==> src/rtl/alu_exec_stage.sv <==
// alu_exec_stage: execute-stage ALU with one-hot op select.
// Non-shift ops complete in the same cycle. By default, shifts run on an
// iterative one-bit-per-cycle FSM (IDLE -> SHIFT -> DONE). While that FSM
// is busy, the block stalls upstream.
// Define ALU_FAST_SHIFT_EN to use a single-cycle barrel shifter instead.
// In that build the FSM never leaves IDLE and o_Stall_1 stays 0.
module alu_exec_stage (
    input  logic        clk,
    input  logic        rstn,
    input  logic        i_Valid_1,
    input  logic        i_Flush_1,
    input  logic [11:0] i_ALUControl_12,
    input  logic [31:0] i_ALUOperand1_32,
    input  logic [31:0] i_ALUOperand2_32,
    input  logic [31:0] i_PCPlus4_32,
    input  logic        i_JumpBranch_1,
    output logic        o_Stall_1,
    output logic        o_Valid_1,
    output logic [31:0] o_Result_32,
    output logic        o_Zero_1
);

`ifdef ALU_FAST_SHIFT_EN
    localparam bit FAST_SHIFT = 1'b1;
`else
    localparam bit FAST_SHIFT = 1'b0;
`endif

    typedef enum logic [1:0] {IDLE, SHIFT, DONE} state_e;
    typedef enum logic [1:0] {SK_SLL, SK_SRL, SK_SRA} shift_kind_e;

    state_e      state_q, state_d;
    shift_kind_e kind_q, kind_d, op_kind;
    logic [31:0] acc_q, acc_d, acc_shifted;
    logic [4:0]  cnt_q, cnt_d;
    logic [31:0] alu_res;
    logic        op_is_shift;
    logic [4:0]  shamt;

    assign shamt = i_ALUOperand2_32[4:0];

    // Single-cycle result: the lowest set control bit selects the op.
    // NOTE: every variable driven here gets a default first so no path leaves it unassigned (no latch).
    always_comb begin
        alu_res     = '0;
        op_is_shift = 1'b0;
        op_kind     = SK_SLL;
        if (i_ALUControl_12[0]) begin
            alu_res = i_ALUOperand1_32 + i_ALUOperand2_32;
        end else if (i_ALUControl_12[1]) begin
            alu_res = i_ALUOperand1_32 - i_ALUOperand2_32;
        end else if (i_ALUControl_12[2]) begin
            op_is_shift = 1'b1;
            op_kind     = SK_SLL;
            // Iterative build only takes this path for shamt == 0, where op1 is the answer.
            alu_res     = FAST_SHIFT ? (i_ALUOperand1_32 << shamt) : i_ALUOperand1_32;
        end else if (i_ALUControl_12[3]) begin
            alu_res = {31'd0, $signed(i_ALUOperand1_32) < $signed(i_ALUOperand2_32)};
        end else if (i_ALUControl_12[4]) begin
            alu_res = {31'd0, i_ALUOperand1_32 < i_ALUOperand2_32};
        end else if (i_ALUControl_12[5]) begin
            alu_res = i_ALUOperand1_32 ^ i_ALUOperand2_32;
        end else if (i_ALUControl_12[6]) begin
            op_is_shift = 1'b1;
            op_kind     = SK_SRL;
            alu_res     = FAST_SHIFT ? (i_ALUOperand1_32 >> shamt) : i_ALUOperand1_32;
        end else if (i_ALUControl_12[7]) begin
            op_is_shift = 1'b1;
            op_kind     = SK_SRA;
            alu_res     = FAST_SHIFT ? ($signed(i_ALUOperand1_32) >>> shamt) : i_ALUOperand1_32;
        end else if (i_ALUControl_12[8]) begin
            alu_res = i_ALUOperand1_32 | i_ALUOperand2_32;
        end else if (i_ALUControl_12[9]) begin
            alu_res = i_ALUOperand1_32 & i_ALUOperand2_32;
        end else if (i_ALUControl_12[10]) begin
            alu_res = i_ALUOperand2_32;
        end else if (i_ALUControl_12[11]) begin
            alu_res = i_PCPlus4_32;
        end
        // A jump/branch with LINK set always writes the link value.
        if (i_JumpBranch_1 && i_ALUControl_12[11]) begin
            alu_res     = i_PCPlus4_32;
            op_is_shift = 1'b0;
        end
    end

    // One-bit step of the latched shift, direction taken from latched state only.
    always_comb begin
        case (kind_q)
            SK_SLL:  acc_shifted = {acc_q[30:0], 1'b0};
            SK_SRL:  acc_shifted = {1'b0, acc_q[31:1]};
            default: acc_shifted = {acc_q[31], acc_q[31:1]};
        endcase
    end

    // Next-state and output decode for the shift FSM.
    always_comb begin
        state_d     = state_q;
        acc_d       = acc_q;
        cnt_d       = cnt_q;
        kind_d      = kind_q;
        o_Stall_1   = 1'b0;
        o_Valid_1   = 1'b0;
        o_Result_32 = '0;
        case (state_q)
            IDLE: begin
                if (!i_Flush_1) begin
                    if (!FAST_SHIFT && i_Valid_1 && op_is_shift && (shamt != 5'd0)) begin
                        o_Stall_1 = 1'b1;
                        state_d   = SHIFT;
                        acc_d     = i_ALUOperand1_32;
                        cnt_d     = shamt;
                        kind_d    = op_kind;
                    end else begin
                        o_Valid_1   = i_Valid_1;
                        o_Result_32 = i_Valid_1 ? alu_res : '0;
                    end
                end
            end
            SHIFT: begin
                if (i_Flush_1) begin
                    state_d = IDLE;
                end else begin
                    o_Stall_1 = 1'b1;
                    acc_d     = acc_shifted;
                    cnt_d     = cnt_q - 5'd1;
                    if (cnt_q == 5'd1) state_d = DONE;
                end
            end
            DONE: begin
                state_d = IDLE;
                if (!i_Flush_1) begin
                    o_Valid_1   = 1'b1;
                    o_Result_32 = acc_q;
                end
            end
            default: state_d = IDLE;
        endcase
        // Outputs are quiet for as long as reset is held.
        if (!rstn) begin
            o_Stall_1   = 1'b0;
            o_Valid_1   = 1'b0;
            o_Result_32 = '0;
        end
        o_Zero_1 = o_Valid_1 && (o_Result_32 == 32'd0);
    end

    // FSM state, accumulator and counter registers.
    // NOTE: sequential state uses non-blocking assignments so all registers update together at the edge.
    always_ff @(posedge clk or negedge rstn) begin
        if (!rstn) begin
            state_q <= IDLE;
            acc_q   <= '0;
            cnt_q   <= '0;
            kind_q  <= SK_SLL;
        end else begin
            state_q <= state_d;
            acc_q   <= acc_d;
            cnt_q   <= cnt_d;
            kind_q  <= kind_d;
        end
    end

endmodule

==> config.mk <==
export PLATFORM = ihp-sg13g2
export DESIGN_NAME = alu_exec_stage
export DESIGN_NICKNAME = d
export VERILOG_FILES = /design/src/rtl/alu_exec_stage.sv
export SDC_FILE = /design/constraint.sdc
export NUM_CORES = 1
export LEC_CHECK = 0
export ABC_AREA = 1
export ABC_CLOCK_PERIOD_IN_PS = 3200
export BUFFER_PORTS_ARGS = -buffer_cell sg13g2_buf_2
export CORE_UTILIZATION = 61
export CTS_CLUSTER_DIAMETER = 100
export DETAILED_ROUTE_END_ITERATION = 10
export HOLD_SLACK_MARGIN = 0.1
export PLACE_DENSITY = 0.86
export SLEW_MARGIN = 20
export SYNTH_ARGS = -nofsm -noshare
export SYNTH_HDL_FRONTEND = slang
export SYNTH_SLANG_ARGS = --single-unit
==> constraint.sdc <==
create_clock -name clk -period 3.2 [get_ports clk]
set_input_delay 0.16 -clock clk [delete_from_list [all_inputs] [get_ports clk]]
set_output_delay 0.16 -clock clk [all_outputs]
set_load 0.02 [all_outputs]
---- After elaboration in Yosys (flattened, before gate mapping) ----
Index checks and enable logic that the tools add are counted.
operators by class
  multiplexer cells ....................... 59
  equal/unequal tests ..................... 9
  reduce and logical (&&, ||, !) cells .... 13
  order comparisons ....................... 2
  bitwise logic cells ..................... 4
  add/subtract/negate cells ............... 3
operator list
  kind                                                 number
  2-to-1 mux 32 bit                                    21
  one-hot mux 32 bit (2 select lines)                  3
  < comparator 32 bit                                  2
  adder 32 bit                                         1
  bitwise AND 32 bit                                   1
  zero test 32 bit                                     1
  OR 32 bit                                            1
  subtractor 32 bit                                    1
  XOR 32 bit                                           1
  2-to-1 mux 2 bit                                     12
  2-to-1 mux 1 bit                                     16
  2-to-1 mux 5 bit                                     3
  one-hot mux 5 bit (2 select lines)                   1
  inequality test 2 bit, second input constant         3
  AND reduction 3 bit                                  2
  equality test 5 x 1 -> 1 bit, second input constant  1
  AND reduction 5 bit                                  1
  nonzero test 5 bit                                   1
  subtractor 5 x 1 -> 5 bit, second input constant     1
  equality test 2 x 1 -> 1 bit, second input constant  2
  logical AND 1 bit                                    4
  zero test 2 bit                                      2
  one-hot mux 1 bit (2 select lines)                   2
  one-hot mux 2 bit (2 select lines)                   1
  6 further kinds                                      6
word-level totals
  bits of input ports ..................... 113
  word-level logic and storage cells ...... 95
  register bits after elaboration ......... 41

---- Longest topological paths before layout ----
Gate-level depths: netlist (run 1).
  depth after elaboration ................. 20
  gate-level depth with buffers ........... 47
  gate-level depth less buffers ........... 47

---- Worst setup path before layout (run 1) ----
OpenSTA, ideal clock, no wires.
  kind .................................... input to output
  start point ............................. input port i_ALUOperand1_32[1]
  end point ............................... output port o_Zero_1
  stages on the path ...................... 46
  data required time ...................... 3.040 ns
  buffers on the path ..................... 1
  arrival time ............................ 2.853 ns
  path slack .............................. 0.187 ns
  cells stage by stage .................... buf_16 xnor2_1 nand2_1 nand2_2 nand2_1 nand2_1 nand2_1 nand2_2 nand2_2 nand2_2 nand3_1 nand2_2 nand2_2 nand2_2 nand2_2 nand2_2 nand2_2 nand2_2 [... 10 more ...] nand2_2 nand2_2 nand2_1 nand2_2 nand2_2 nand2_2 nand2_2 nand2_2 nand2_1 nand2_1 nand2_1 a21oi_1 nand2_1 nand2_1 nand2_1 nand2b_1 a21oi_1 nor3_2
on the way
  elaborated cells on any way between the ends .. 25
  classes of those cells .................. 2 x add/sub; 2 x order compare; 16 x mux; 3 x bitwise; 2 x reduce/logical
RTL lines
  item                                     RTL line  source
  start, declared                          13        input logic [31:0] i_ALUOperand1_32,
  < comparator 32 bit                      60        alu_res = {31'd0, i_ALUOperand1_32 < i_ALUOperand2_32};
  2-to-1 mux 32 bit                        59        end else if (i_ALUControl_12[4]) begin
  2-to-1 mux 32 bit (*)                    57        end else if (i_ALUControl_12[3]) begin
  2-to-1 mux 32 bit (*)                    52        end else if (i_ALUControl_12[2]) begin
  2-to-1 mux 32 bit (*)                    50        end else if (i_ALUControl_12[1]) begin
  2-to-1 mux 32 bit (*)                    48        if (i_ALUControl_12[0]) begin
  2-to-1 mux 32 bit (*)                    81        if (i_JumpBranch_1 && i_ALUControl_12[11]) begin
  2-to-1 mux 32 bit (*)                    116       o_Result_32 = i_Valid_1 ? alu_res : '0;
  2-to-1 mux 32 bit (*)                    108       if (!FAST_SHIFT && i_Valid_1 && op_is_shift && (shamt != 5'd0)) begin
  2-to-1 mux 32 bit (*)                    107       if (!i_Flush_1) begin
  one-hot mux 32 bit (2 select lines) (*)  105       case (state_q)
  2-to-1 mux 32 bit (*)                    140       if (!rstn) begin
  named net o_Result_32[0]                 19        output logic [31:0] o_Result_32,
  zero test 32 bit (*)                     145       o_Zero_1 = o_Valid_1 && (o_Result_32 == 32'd0);
  logical AND 1 bit (*)                    145
  end, declared                            20        output logic o_Zero_1
Mark *: on every way through the listed nets, which the timed path passes. The rest lies on a longest branch.

---- Worst setup path after layout (run 1) ----
  start point ............................. input port i_ALUOperand2_32[0]
  end point ............................... output port o_Zero_1
on the way
  longest elaborated chain between the ends .. 19
  elaborated cells on any way between the ends .. 32
  classes of those cells .................. 2 x add/sub; 2 x order compare; 21 x mux; 3 x bitwise; 4 x reduce/logical
RTL lines
  item                                                                          RTL line  source
  start, declared                                                               14        input logic [31:0] i_ALUOperand2_32,
  parallel branches: the longest is 18 deep, another holds < comparator 32 bit  -
  logical AND 1 bit (*)                                                         145
Every way passes the cells marked *.

==> results.yml, run 1 <==
outcome:
  status: "finished, violations left"
  failed_checks: "negative setup slack"
timing:
  fin_crit_ns: 3.502
  finalHoldViolations: 0
  slew_headroom_pct: 83.11
  setup_ws_ns: -0.3022
  drv_slew: 0
  rsz0062_at_grt: "yes"
  setup_viol: 9
  finalClockSkew_ns: 0.005474
  hold-worst-slack_ns: 0.1267
  worst_pin_slew_ns: 0.4235
  max_freq_mhz: 285.5
  drv_fanout: 0
  period_share_pct: 109.4
hold_path:
  hold_class: "in2reg"
  min_path_cells: 2
  hp-start: "i_Flush_1"
  min_to: "state_q[1]"
cts:
  cts_tree: "done"
  clock_sinks: 41
  cts_buffer_depth: 2
  clockRootBuffer: "buf_8"
  clk_latency_ns: 0.17
  cts_max_level: 3
  path_clk_slew_ns: 0.03
  cts-buffers-inserted: 9
floorplanning:
  io_pins: 148
  fp-row-count: 41
  die_h_microns: 193.1
  tap_cells: 0
  die_w_microns: 193.1
  core_area_sq_mm: 0.02440
  initial_core_util_pct: 62.46
  die_area_sq_mm: 0.03727
worst_setup_path:
  r2r-start: "state_q[0]"
  crit_family: "simple AND/OR/NAND/NOR gates"
  cp.arrival_ns: 3.34
  crit_top_cell: "nand2_2"
  path_depth: 37
  slowest_delay_ns: 0.15
  ff2ff_path_depth: 11
  r2r_setup_slack_ns: 1.15
  r2r-end: "acc_q[10]"
  crit_path_end_kind: "output port"
  critPathLaunchType: "input port"
  path_buf_inv: 3
  cp_max_fo: 4
  critPathKind: "in2out"
  crit_required_ns: 3.04
  crit_slowest_cell: "o21ai_1"
global_route:
  track_usage_pct: 16.41
  grt_max_degree: 9
  grt_pass1_vias: 11310
  antenna_found_initial: 0
  grt_pass1_wl_mm: 72.15
  grt_overflow: 0
routing:
  drt-total-wl_mm: 48.03
  wl_metal4_mm: 7.254
  drcViolationCount: 0
  via_per_inst: 6.617
  wl_metal2_mm: 20.22
  final_antenna_net_count: 0
  drt_iter0_drc: 1447
  wl_per_cell_microns: 25.19
  vias: 12620
  wl_metal3_mm: 20.14
  drt-pass1-iter-count: 7
yosys:
  synth_warnings: 1
  yosysSeqAreaShare_pct: 13.18
  postSynthAreaPerCell_sq_um: 9.839
  yosysUniqueCellTypes: 34
  synthFlopType: "dfrbpq_1"
  synth_nets: 1662
  syn_inst: 1549
  syn_area_sq_mm: 0.01524
  ys_ff_latch: 41
placement:
  portBuffers: 147
  place_ws_ns: -0.2411
  finalWeightedCongestion: 0.5340
  dp_hpwl_mm: 36.11
power_and_ir_drop:
  p_total_mw: 2.328
  p_per_area_mw_per_mm2: 127.5
  peakVddDrop_mv: 4.423
  p_leak_nw: 511.5
layout:
  final_common_cell: "nand2_1"
  layout-drive-gt1-share_pct: 16.83
  fin_util_pct: 74.81
  num_antenna_cells: 0
  final_cell_mix: "nand2_1, buf_1, a21oi_1"
  nets: 2015
  syn2layout_area_growth_pct: 19.76
flow_run:
  drv_cap: 0
per-layer routing:
metal   share of wire [%]  global-route usage [%]
Metal5               0.86                  0.1243
Metal2                 42                   40.34
Metal4                 15                   2.259
Metal3                 42                   24.73
power by group:
| group | total (mW) | internal (mW) | switching, mW |
|---|---|---|---|
| Combinational | 0.999 | 0.365 | 0.634 |
| Sequential | 0.969 | 0.883 | 0.0864 |
| Clock | 0.360 | 0.213 | 0.146 |
| Total | 2.33 | 1.46 | 0.866 |
registers in the layout, summed over array words and instances (netlist names):
signal   flops
acc_q       32
cnt_q        5
kind_q       2
state_q      2
how the worst max path moves through the flow:
stage | start | end | slack (ns)
3_5_place_dp | i_ALUOperand1_32[1] | o_Zero_1 | -0.24
5_1_grt | i_ALUOperand2_32[0] | o_Zero_1 | -0.56
2_1_floorplan | i_ALUOperand1_32[1] | o_Zero_1 | 0.19
6_report | i_ALUOperand2_32[0] | o_Zero_1 | -0.30
3_3_place_gp | i_ALUOperand2_32[0] | o_Zero_1 | -0.14
4_1_cts | i_ALUOperand2_32[0] | o_Zero_1 | -0.1
logic make-up after synthesis:
logic type	count (synthesis)	share of synthesized area, %
flops	41	13.18
mux	2	0.2500
xor+xnor	20	1.905
buf+inv	311	16.01
compound gates	514	32.99
simple gates	661	35.66
through the flow:
| step | setup TNS (ns) | instances | area [sq um] |
|---|---|---|---|
| detailed placement | -1.113 | 1835 | 17120 |
| floorplan | 0 | 1549 | 15240 |
| global route | -4.067 | 1907 | 18250 |
| CTS | -0.2644 | 1894 | 17950 |
| finish | -1.593 | 1907 | 18250 |
| global placement | -0.2799 | 1835 | 17120 |
cells in the mapped netlist, drive strengths merged (19+ instances only):
| master | n | share of area, % |
|---|---|---|
| nand2 | 379 | 20 |
| o21ai | 151 | 9.0 |
| nand3 | 85 | 5.1 |
| a22oi | 41 | 2.9 |
| xnor2 | 19 | 1.8 |
| a21o | 28 | 2.3 |
| a221oi | 32 | 3.0 |
| buf | 115 | 8.9 |
| nand2b | 45 | 2.8 |
| inv | 196 | 7.1 |
| a21oi | 262 | 16 |
| nor2 | 111 | 5.5 |
| dfrbpq | 41 | 13 |
timing repair:
item,in CTS,in global routing
setup buffers,43,22
gates resized for setup,42,43
endpoints found under the setup margin,8,12
hold buffers,0,0
pin swaps,8,16
layout make-up:
class	count	area [sq um]
multi-input combinational	1197	10960
fill	1155	6147
timing repair buffer	457	3934
sequential	41	2009
inverter	196	1098
clock buffer	9	212.3
clock inverter	7	38.10
worst register-to-register path, delay by kind of cell, from the launching register on:
| family | cells | stage delay (ns) |
|---|---|---|
| buf+inv | 6 | 1.02 |
| compound gates | 4 | 0.32 |
| simple gates | 1 | 0.35 |
| flops | 1 | 0.20 |
Power figures use the tool's default switching activity.
==> inputs of run 2 (changes only) <==
--- a/config.mk
+++ b/config.mk
@@ -11,6 +11,7 @@
 export CORE_UTILIZATION = 61
 export CTS_CLUSTER_DIAMETER = 100
 export DETAILED_ROUTE_END_ITERATION = 10
+export GPL_TIMING_DRIVEN = 0
 export HOLD_SLACK_MARGIN = 0.1
 export PLACE_DENSITY = 0.86
 export SLEW_MARGIN = 20
==> results.yml, run 2 (same netlist as run 1, synthesis figures left out) <==
global_route:
  grt_pass1_vias: 11110
  grt_max_degree: 9
  grt_overflow: 0
  antenna_found_initial: 0
  track_usage_pct: 16.52
  grt_pass1_wl_mm: 72.17
timing:
  worst_pin_slew_ns: 0.3822
  max_freq_mhz: 280.9
  finalClockSkew_ns: 0.003304
  drv_slew: 0
  drv_fanout: 0
  rsz0062_at_grt: "yes"
  slew_headroom_pct: 84.76
  period_share_pct: 111.2
  fin_crit_ns: 3.560
  setup_ws_ns: -0.3596
  finalHoldViolations: 0
  setup_viol: 8
floorplanning:
  die_area_sq_mm: 0.03727
  die_h_microns: 193.1
  initial_core_util_pct: 62.46
  io_pins: 148
  die_w_microns: 193.1
  fp-row-count: 41
  tap_cells: 0
  core_area_sq_mm: 0.02440
layout:
  largest_reg_flops: 32
  syn2layout_area_growth_pct: 21.71
  nets: 1989
  largest_register: "acc_q"
  num_antenna_cells: 0
  reg_top3: "acc_q (32), cnt_q (5)"
  final_common_cell: "nand2_1"
  fin_util_pct: 76.03
  final_cell_mix: "nand2_1, buf_1, a21oi_1"
  multiInputGateArea_sq_mm: 0.01100
  n_fill_cell: 1167
  layout-drive-gt1-share_pct: 18.02
  regArea_sq_mm: 0.002009
  layout.cells.non_filler: 1881
routing:
  vias: 12450
  drt_iter0_drc: 1423
  via_per_inst: 6.618
  drt-pass1-iter-count: 5
  wl_per_cell_microns: 25.93
  drcViolationCount: 0
  drt-total-wl_mm: 48.77
  final_antenna_net_count: 0
hold_path:
  min_to: "state_q[1]"
  hold_class: "in2reg"
  hp-start: "i_Flush_1"
  min_path_cells: 2
power_and_ir_drop:
  peakVddDrop_mv: 4.042
  pwr-share-clk_pct: 15.3
  swShare_pct: 36.69
  p_comb_share_pct: 43.8
  p_leak_nw: 496.4
  p_switching_uw: 860.8
  p_int_mw: 1.485
  pwr-share-seq_pct: 40.8
  p_total_mw: 2.346
  p_per_area_mw_per_mm2: 126.5
worst_setup_path:
  critPathLaunchType: "input port"
  r2r-end: "acc_q[19]"
  crit_path_end_kind: "output port"
  r2r_setup_slack_ns: 1.45
  r2r-start: "state_q[0]"
  slowest_delay_ns: 0.15
  crit_required_ns: 3.04
  crit_top_cell: "nand2_2"
  cp_max_fo: 4
  crit_slowest_cell: "o21ai_1"
  critPathKind: "in2out"
  cp.arrival_ns: 3.40
  ff2ff_path_depth: 10
placement:
  portBuffers: 113
  finalWeightedCongestion: 0.5353
  dp.cells: 1758
  dp_hpwl_mm: 38.09
  place_ws_ns: -0.8143
cts:
  path_clk_slew_ns: 0.03
  cts_buffer_depth: 2
  clockRootBuffer: "buf_8"
  clk_latency_ns: 0.17
  cts_hold_buf: 0
  clock_sinks: 41
  cts_tree: "done"
  cts-buffers-inserted: 9
  cts_max_level: 3
outcome:
  status: "finished, violations left"
  failed_checks: "negative setup slack"
flow_run:
  drv_cap: 0
[run 2: cell count changes in the layout (fill, tap and decap cells not counted), moves of 4 or more]
cell	previous run	this run
buf_1	284	252
buf_2	153	132
buf_4	1	12
buf_8	27	37
buf_16	1	7
a21oi_1	253	248
a21oi_2	9	14
nand2_1	288	284
nand2_2	91	95
[run 2: worst max path at each step]
| stage | startpoint | end | cells past startpoint |
|---|---|---|---|
| after floorplan | i_ALUOperand1_32[1] | o_Zero_1 | 46 |
| after global placement | i_ALUControl_12[6] | o_Zero_1 | 35 |
| after detailed placement | i_ALUControl_12[2] | o_Zero_1 | 40 |
| after CTS | i_ALUOperand1_32[0] | o_Zero_1 | 40 |
| after global routing | i_ALUOperand2_32[0] | o_Zero_1 | 39 |
| final | i_ALUOperand2_32[0] | o_Zero_1 | 42 |
[run 2: layout make-up]
class	count	share of cell area (%)
multi-input combinational	1197	59.32
clock buffer	9	1.144
buffer	115	7.570
timing repair buffer	316	14.96
clock inverter	7	0.2054
inverter	196	5.976
sequential	41	10.83
[run 2: worst max-delay path, delay by kind of cell]
family	cells	cell delay, ns
AO/OA/AOI/OAI	3	0.30
buffers and inverters	6	0.50
AND/OR/NAND/NOR	33	2.43
[run 2: what timing repair did]
action | CTS | global route
pin swaps | 25 | 41
setup endpoints to repair | 9 | 12
setup buffers | 68 | 45
gates resized for setup | 49 | 67
[run 2: power by group through the flow]
stage	registers (mW)	logic (mW)	clock network [mW]
6_report	0.958	1.03	0.360
5_1_grt	0.968	1.12	0.375
4_1_cts	0.952	0.943	0.357
3_5_place_dp	0.955	0.896	0
3_3_place_gp	0.952	0.827	0
2_1_floorplan	0.934	0.622	0
[run 2: metrics by stage]
stage / setup TNS, ns / hold WS (ns) / area [sq um]
global route: -4.399 / 0.1164 / 18550
global placement: -1.353 / 0.2885 / 16270
CTS: -0.4842 / 0.1199 / 17960
finish: -1.748 / 0.1328 / 18550
detailed placement: -2.397 / 0.2896 / 16960
floorplan: 0 / 0.2201 / 15240
[run 2: metal layers]
layer	track usage [%]	wire, microns	part of all wire [%]
Metal4	2.307	7599	16
Metal3	25.70	20850	43
Metal2	39.69	20150	41
Metal5	0	173	0.35
